File: src/rtl/id_stall_controller_pkg.sv
// Shared pipeline definitions for the ID-stage interlock: FSM encoding and
// register-index constants.
package id_stall_controller_pkg;

    localparam int REG_IDX_W = 5;
    localparam logic [REG_IDX_W-1:0] X0 = 5'd0;

    typedef enum logic [0:0] {
        ST_RUN      = 1'b0,
        ST_MEM_WAIT = 1'b1
    } state_e;

endpackage

File: src/rtl/hazard_match.sv
// One producer-versus-ID-operand comparison: high when the qualified producer
// writes a non-x0 register that the ID instruction actually reads.
module hazard_match
    import id_stall_controller_pkg::*;
(
    input  logic [REG_IDX_W-1:0] rd,
    input  logic                 rd_qual,
    input  logic [REG_IDX_W-1:0] rs1,
    input  logic [REG_IDX_W-1:0] rs2,
    input  logic                 uses_rs1,
    input  logic                 uses_rs2,
    output logic                 hit
);

    logic rs1_hit_s;
    logic rs2_hit_s;

    // Compare the producer destination against each operand the ID instruction reads.
    always_comb begin
        rs1_hit_s = uses_rs1 && (rd == rs1);
        rs2_hit_s = uses_rs2 && (rd == rs2);
        hit       = rd_qual && (rd != X0) && (rs1_hit_s || rs2_hit_s);
    end

endmodule

File: src/rtl/id_stall_controller.sv
// Pipeline interlock: stalls the front end on unresolvable ID hazards, freezes
// the pipeline on data-memory busy, flushes IF_ID on taken branches.
module id_stall_controller
    import id_stall_controller_pkg::*;
#(
    parameter int CNT_WIDTH   = 32,
    parameter int MEM_TIMEOUT = 64
) (
    input  logic                 clk,
    input  logic                 rst,
    input  logic [REG_IDX_W-1:0] ID_rs1,
    input  logic [REG_IDX_W-1:0] ID_rs2,
    input  logic                 ID_uses_rs1,
    input  logic                 ID_uses_rs2,
    input  logic                 ID_is_branch,
    input  logic                 ID_branch_taken,
    input  logic [REG_IDX_W-1:0] ID_EX_rd,
    input  logic                 ID_EX_regwrite,
    input  logic                 ID_EX_memread,
    input  logic [REG_IDX_W-1:0] EX_MEM_rd,
    input  logic                 EX_MEM_regwrite,
    input  logic                 EX_MEM_memread,
    input  logic                 dmem_busy,
    output logic                 PC_write_enable,
    output logic                 IF_ID_write_enable,
    output logic                 IF_ID_flush,
    output logic                 ID_EX_write_enable,
    output logic                 ID_EX_bubble,
    output logic                 EX_MEM_write_enable,
    output logic                 MEM_WB_bubble,
    output logic [CNT_WIDTH-1:0] stall_cycles,
    output logic [CNT_WIDTH-1:0] dmem_wait_cycles,
    output logic                 dmem_timeout
);

    localparam int RL_W = $clog2(MEM_TIMEOUT + 1);
    localparam logic [RL_W-1:0] RL_MAX = RL_W'(MEM_TIMEOUT);

    logic load_use_s;
    logic br_ex_s;
    logic br_mem_s;
    logic hazard_s;

    state_e               state_q, state_d;
    logic [RL_W-1:0]      run_len_q, run_len_d;
    logic [CNT_WIDTH-1:0] stall_cycles_q, stall_cycles_d;
    logic [CNT_WIDTH-1:0] dmem_wait_cycles_q, dmem_wait_cycles_d;
    logic                 dmem_timeout_q, dmem_timeout_d;

    hazard_match u_load_use (
        .rd       (ID_EX_rd),
        .rd_qual  (ID_EX_memread && ID_EX_regwrite),
        .rs1      (ID_rs1),
        .rs2      (ID_rs2),
        .uses_rs1 (ID_uses_rs1),
        .uses_rs2 (ID_uses_rs2),
        .hit      (load_use_s)
    );

    hazard_match u_branch_ex (
        .rd       (ID_EX_rd),
        .rd_qual  (ID_is_branch && ID_EX_regwrite),
        .rs1      (ID_rs1),
        .rs2      (ID_rs2),
        .uses_rs1 (ID_uses_rs1),
        .uses_rs2 (ID_uses_rs2),
        .hit      (br_ex_s)
    );

    hazard_match u_branch_mem (
        .rd       (EX_MEM_rd),
        .rd_qual  (ID_is_branch && EX_MEM_memread && EX_MEM_regwrite),
        .rs1      (ID_rs1),
        .rs2      (ID_rs2),
        .uses_rs1 (ID_uses_rs1),
        .uses_rs2 (ID_uses_rs2),
        .hit      (br_mem_s)
    );

    assign hazard_s = load_use_s || br_ex_s || br_mem_s;

    // Pipeline control: freeze and stall are combinational so they act in the same cycle.
    always_comb begin
        PC_write_enable     = 1'b1;
        IF_ID_write_enable  = 1'b1;
        IF_ID_flush         = 1'b0;
        ID_EX_write_enable  = 1'b1;
        ID_EX_bubble        = 1'b0;
        EX_MEM_write_enable = 1'b1;
        MEM_WB_bubble       = 1'b0;
        if (rst) begin
            PC_write_enable     = 1'b0;
            IF_ID_write_enable  = 1'b0;
            IF_ID_flush         = 1'b1;
            ID_EX_write_enable  = 1'b0;
            ID_EX_bubble        = 1'b1;
            EX_MEM_write_enable = 1'b0;
            MEM_WB_bubble       = 1'b1;
        end else if (dmem_busy) begin
            PC_write_enable     = 1'b0;
            IF_ID_write_enable  = 1'b0;
            ID_EX_write_enable  = 1'b0;
            EX_MEM_write_enable = 1'b0;
            MEM_WB_bubble       = 1'b1;
        end else if (hazard_s) begin
            // Branch operands are stale here, so a taken indication must not flush.
            PC_write_enable    = 1'b0;
            IF_ID_write_enable = 1'b0;
            ID_EX_bubble       = 1'b1;
        end else if (ID_branch_taken) begin
            IF_ID_flush = 1'b1;
        end else begin
            IF_ID_flush = 1'b0;
        end
    end

    // Next-state for the wait FSM, busy run length, counters and sticky timeout.
    always_comb begin
        state_d            = state_q;
        run_len_d          = run_len_q;
        stall_cycles_d     = stall_cycles_q;
        dmem_wait_cycles_d = dmem_wait_cycles_q;
        dmem_timeout_d     = dmem_timeout_q;

        case (state_q)
            ST_RUN:      state_d = dmem_busy ? ST_MEM_WAIT : ST_RUN;
            ST_MEM_WAIT: state_d = dmem_busy ? ST_MEM_WAIT : ST_RUN;
            default:     state_d = ST_RUN;
        endcase

        // A busy cycle seen from RUN starts a new run; MEM_WAIT extends it.
        if (!dmem_busy) begin
            run_len_d = '0;
        end else if (state_q == ST_RUN) begin
            run_len_d = RL_W'(1);
        end else if (run_len_q != RL_MAX) begin
            run_len_d = run_len_q + RL_W'(1);
        end else begin
            run_len_d = run_len_q;
        end

        if (dmem_busy && (run_len_d == RL_MAX)) begin
            dmem_timeout_d = 1'b1;
        end else begin
            dmem_timeout_d = dmem_timeout_q;
        end

        if (dmem_busy && (dmem_wait_cycles_q != {CNT_WIDTH{1'b1}})) begin
            dmem_wait_cycles_d = dmem_wait_cycles_q + CNT_WIDTH'(1);
        end else begin
            dmem_wait_cycles_d = dmem_wait_cycles_q;
        end

        if (!dmem_busy && hazard_s && (stall_cycles_q != {CNT_WIDTH{1'b1}})) begin
            stall_cycles_d = stall_cycles_q + CNT_WIDTH'(1);
        end else begin
            stall_cycles_d = stall_cycles_q;
        end
    end

    // State registers with synchronous reset.
    always_ff @(posedge clk) begin
        if (rst) begin
            state_q            <= ST_RUN;
            run_len_q          <= '0;
            stall_cycles_q     <= '0;
            dmem_wait_cycles_q <= '0;
            dmem_timeout_q     <= 1'b0;
        end else begin
            state_q            <= state_d;
            run_len_q          <= run_len_d;
            stall_cycles_q     <= stall_cycles_d;
            dmem_wait_cycles_q <= dmem_wait_cycles_d;
            dmem_timeout_q     <= dmem_timeout_d;
        end
    end

    assign stall_cycles     = stall_cycles_q;
    assign dmem_wait_cycles = dmem_wait_cycles_q;
    assign dmem_timeout     = dmem_timeout_q;

endmodule

File: config.mk
export PLATFORM = asap7
export DESIGN_NAME = id_stall_controller
export DESIGN_NICKNAME = d
export VERILOG_FILES = /design/src/rtl/id_stall_controller_pkg.sv /design/src/rtl/hazard_match.sv /design/src/rtl/id_stall_controller.sv
export SDC_FILE = /design/constraint.sdc
export NUM_CORES = 1
export LEC_CHECK = 0
export BUFFER_PORTS_ARGS = -buffer_cell BUFx4_ASAP7_75t_R
export CAP_MARGIN = 20
export CORE_MARGIN = 1
export CORE_UTILIZATION = 55
export CORNER = WC
export DETAILED_ROUTE_END_ITERATION = 8
export GPL_TIMING_DRIVEN = 1
export PLACE_DENSITY_LB_ADDON = 0.1
export SLEW_MARGIN = 25
export SYNTH_ARGS = -nofsm -noshare
export SYNTH_HDL_FRONTEND = slang
export SYNTH_SLANG_ARGS = --single-unit
File: constraint.sdc
# times in ps, capacitances in fF
create_clock -name clk -period 760 [get_ports clk]
set_input_delay 152 -clock clk [delete_from_list [all_inputs] [get_ports clk]]
set_output_delay 152 -clock clk [all_outputs]
set_load 1 [all_outputs]
==> summary.md <==
| Metric | Value |
|---|---|
| M2 WL | 406 µm |
| Critical path type | primary input to primary output |
| Pwr dens | 2298 mW/mm² |
| Worst Setup SP | ID_rs1[2] |
| RSZ-0062 raised after global routing | false |
| Syn avg cell area | 0.1268 µm² |
| Final Max Slew Viols | 0 |
| Count leader, synth | INVx1 |
| Tot Pwr | 0.0001644 W |
| Routed via count | 4,212 |
| Largest cells by area after synthesis | DFFHQNx1 36%, XNOR2x2 5.9%, INVx1 5.8%, OR3x1 4.8%, AND3x1 4.6% |
| Fin nets | 590 |
| Total congestion overflow | 0 |
| Adder-Cell Fraction of Synth Area | 0 |
| Cell taking the most area after synthesis | DFFHQNx1 |
| Top-area cell type share of the netlist area | 0.3573 |
| Ant diodes | 0 |
| Clock latency on the worst-skew pair | 99 ps |
| Min-delay src | stall_cycles[31] |
| Root buffer cell | BUFx2 |
| CP cell instances | BUFx4 -> XOR2x2 -> OR4x1 -> OR3x1 -> AO21x1 -> AND2x2 -> AO21x1 -> BUFx4 |
| DIE HEIGHT | 12.41 µm |
| Tot GR Track Use | 0.09006 |
| Share of layout cells above drive strength 1 | 0.3801 |
| Worst Max-Slew Pin Slew | 208.5 ps |
| Leakage | 1049 nW |
| CTS tree | built |
| Detail Route M3 WL | 539 µm |
| DIE WIDTH | 12.41 µm |
| Worst vdd ir | 1335 µV |
| Critical Path Sink Type | primary output |
| DP Area | 69.93 µm² |
| Routed len/inst | 1.745 µm |
| Yosys cell types | 39 |
| Clock sink total | 73 |
| Drt first pass iters | 4 |
| Clock skew | 11.51 ps |
| FF+latch area | 21.29 µm² |
| Boundary Pins | 103 |
| Main combinational cell family by area after synthesis | simple AND/OR/NAND/NOR gates |
| Setup TNS | 0 ps |
| Status | complete, no violations |
| Tmin final | 657.0 ps |
| Most instantiated cells after synthesis | 79 x INVx1, 73 x DFFHQNx1, 33 x OR3x1 |
| Final setup viols | 0 |
| Top Family by Delay on Critical Path | simple AND/OR/NAND/NOR gates |
| DRC | 0 |
| Critical Path RT | 608 ps |
| Vias in the first global route | 4,218 |
| FP Rows | 38 |
| M4 routed WL | 127 µm |
| Hold_buf cts | 0 |
| Initial core utilization | 0.5600 |
| Mapped cell area | 59.57 µm² |
| Mapped Nets | 501 |
| Reg2Reg Launch Point | stall_cycles[0] |
| Top_reg_cell synth | DFFHQNx1 |
| XOR/XNOR share of the synthesized area | 0.07807 |
| Simple-Gate Fraction of Synth Area | 0.2871 |
| CP arrival | 505 ps |
| Area grow syn2layout | 20.09% |
| CP max stage delay | 59 ps |
| CP Launch Type | primary input |
| Buf+Inv Stages, Crit Path | 2 |
| Clk slew on worst S/H paths | 52 ps |
| Yosys warnings | 1 |
| Sequential fraction of the synthesis area | 0.3573 |
| Routability cong. | 0.5354 |
| HP Class | flip-flop to flip-flop |
| DPL Wire Length | 872.6 µm |
| Number of fill cells | 565 |
| Max clock buf depth | 2 |
| Max-Slew Margin vs Limit | 0.3486 |
| Final hold violations | 0 |
| Post-Syn Instances | 470 |
| First-pass GRT wire length | 1.818 mm |
| Postcts setup bufs | 0 |
| Yosys reg bits | 73 |
| Via-per-instance ratio | 6.592 |
| Iter 0 DRT Violations | 76 |
| ANT nets after route | 0 |
| H-tree Lvls | 3 |
| Post_cts resized | 0 |
| Ys async rst share | 0 |
| Core area | 106.4 µm² |
| Tcrit/Tclk final | 0.8645 |
| Total CTS buffers | 9 |
| Largest net degree at the start of global routing | 40 |
| Compound-Gate Fraction of Synth Area | 0.1738 |
| DIE AREA | 153.9 µm² |
| Achievable Freq | 1522 MHz |
| Routed wire length | 1.115 mm |
| Max-Cap Viols | 0 |
| Post-route cell area | 71.54 µm² |
| Area of the multi-input gates | 32.11 µm² |
| # port buffers | 102 |
| CP max FO | 5 |
| CP max stage cell | OR4x1 |
[flip-flops by register name, summed over array words and instances, names as in the netlist]
register	count
dmem_timeout	1
dmem_wait_cycles	32
run_len_q	7
stall_cycles	32
state_q	1
[power breakdown]
group / internal [W] / leakage [nW] / switching [W] / total, W
sequential: 0.0000893 / 184 / 0.000000472 / 0.0000899
combinational: 0.00000892 / 838 / 0.00000649 / 0.0000162
clock: 0.0000265 / 27.5 / 0.0000317 / 0.0000583
[final timing paths]
kind                       to  slack [ps]  depth (start not counted)
max               IF_ID_flush         103                          8
max reg2reg  stall_cycles[12]         117                          7
min          stall_cycles[31]          85                          1
min reg2reg  stall_cycles[31]          85                          1
[routing by layer]
| layer | GRT usage | vias up | part of all wire |
|---|---|---|---|
| M5 | 0.02885 | 0 | 0.037 |
| M6 | 0 | 0 | 0 |
| M4 | 0.04658 | 53 | 0.11 |
| M2 | 0.1775 | 2178 | 0.36 |
| M1 | - | 1763 | - |
| M3 | 0.1876 | 218 | 0.48 |
| M7 | 0 | - | 0 |
[cell families after synthesis]
kind of cell    count (synthesis)
flops                          73
compound gates                 82
xor+xnor                       29
simple gates                  178
buf+inv                       108
[layout make-up]
class                           count  area share
Multi-Input combinational cell    289      0.4487
Sequential cell                    73      0.2975
Timing Repair Buffer              106      0.1508
Inverter                           80     0.04932
Tap cell                           76     0.03098
Clock buffer                       12     0.01916
Clock inverter                      3    0.003464
[per-stage QoR]
stage | hold WS (ps) | cells | utilization | worst slack, ps
floorplan | 80.09 | 470 | - | 186.3
global placement | 83.43 | 622 | 0.6552 | 103.4
detailed placement | 85.41 | 624 | 0.6573 | 102.8
CTS | 85.00 | 639 | 0.6726 | 102.1
global route | 88.20 | 639 | 0.6726 | 93.14
finish | 85.30 | 639 | 0.6726 | 103.0
[layout by cell type (no fill, tap or decap), types with 2 or more instances in the layout]
master and n:
OR2x4 2, AO21x1 24, BUFx2 12, OR4x1 12, AOI211x1 9, AOI221x1 4
AND4x1 7, AND3x1 31, OA211x2 9, OA31x2 3, XNOR2x2 22, DFFHQNx1 73
XOR2x2 7, INVx1 78, AND2x2 16, AOI21x1 7, AO32x1 2, NAND3x1 2
NOR2x1 21, OR2x2 11, OR5x1 11, AO31x2 2, NAND2x1 19, INVx3 2
BUFx4 102, INVx2 2, OA21x2 9, OR5x2 2, AND5x1 2, OR3x1 33
OR4x2 3, BUFx4f 2, NOR3x1 3, OAI21x1 10
(Power assumes the default switching activity.)
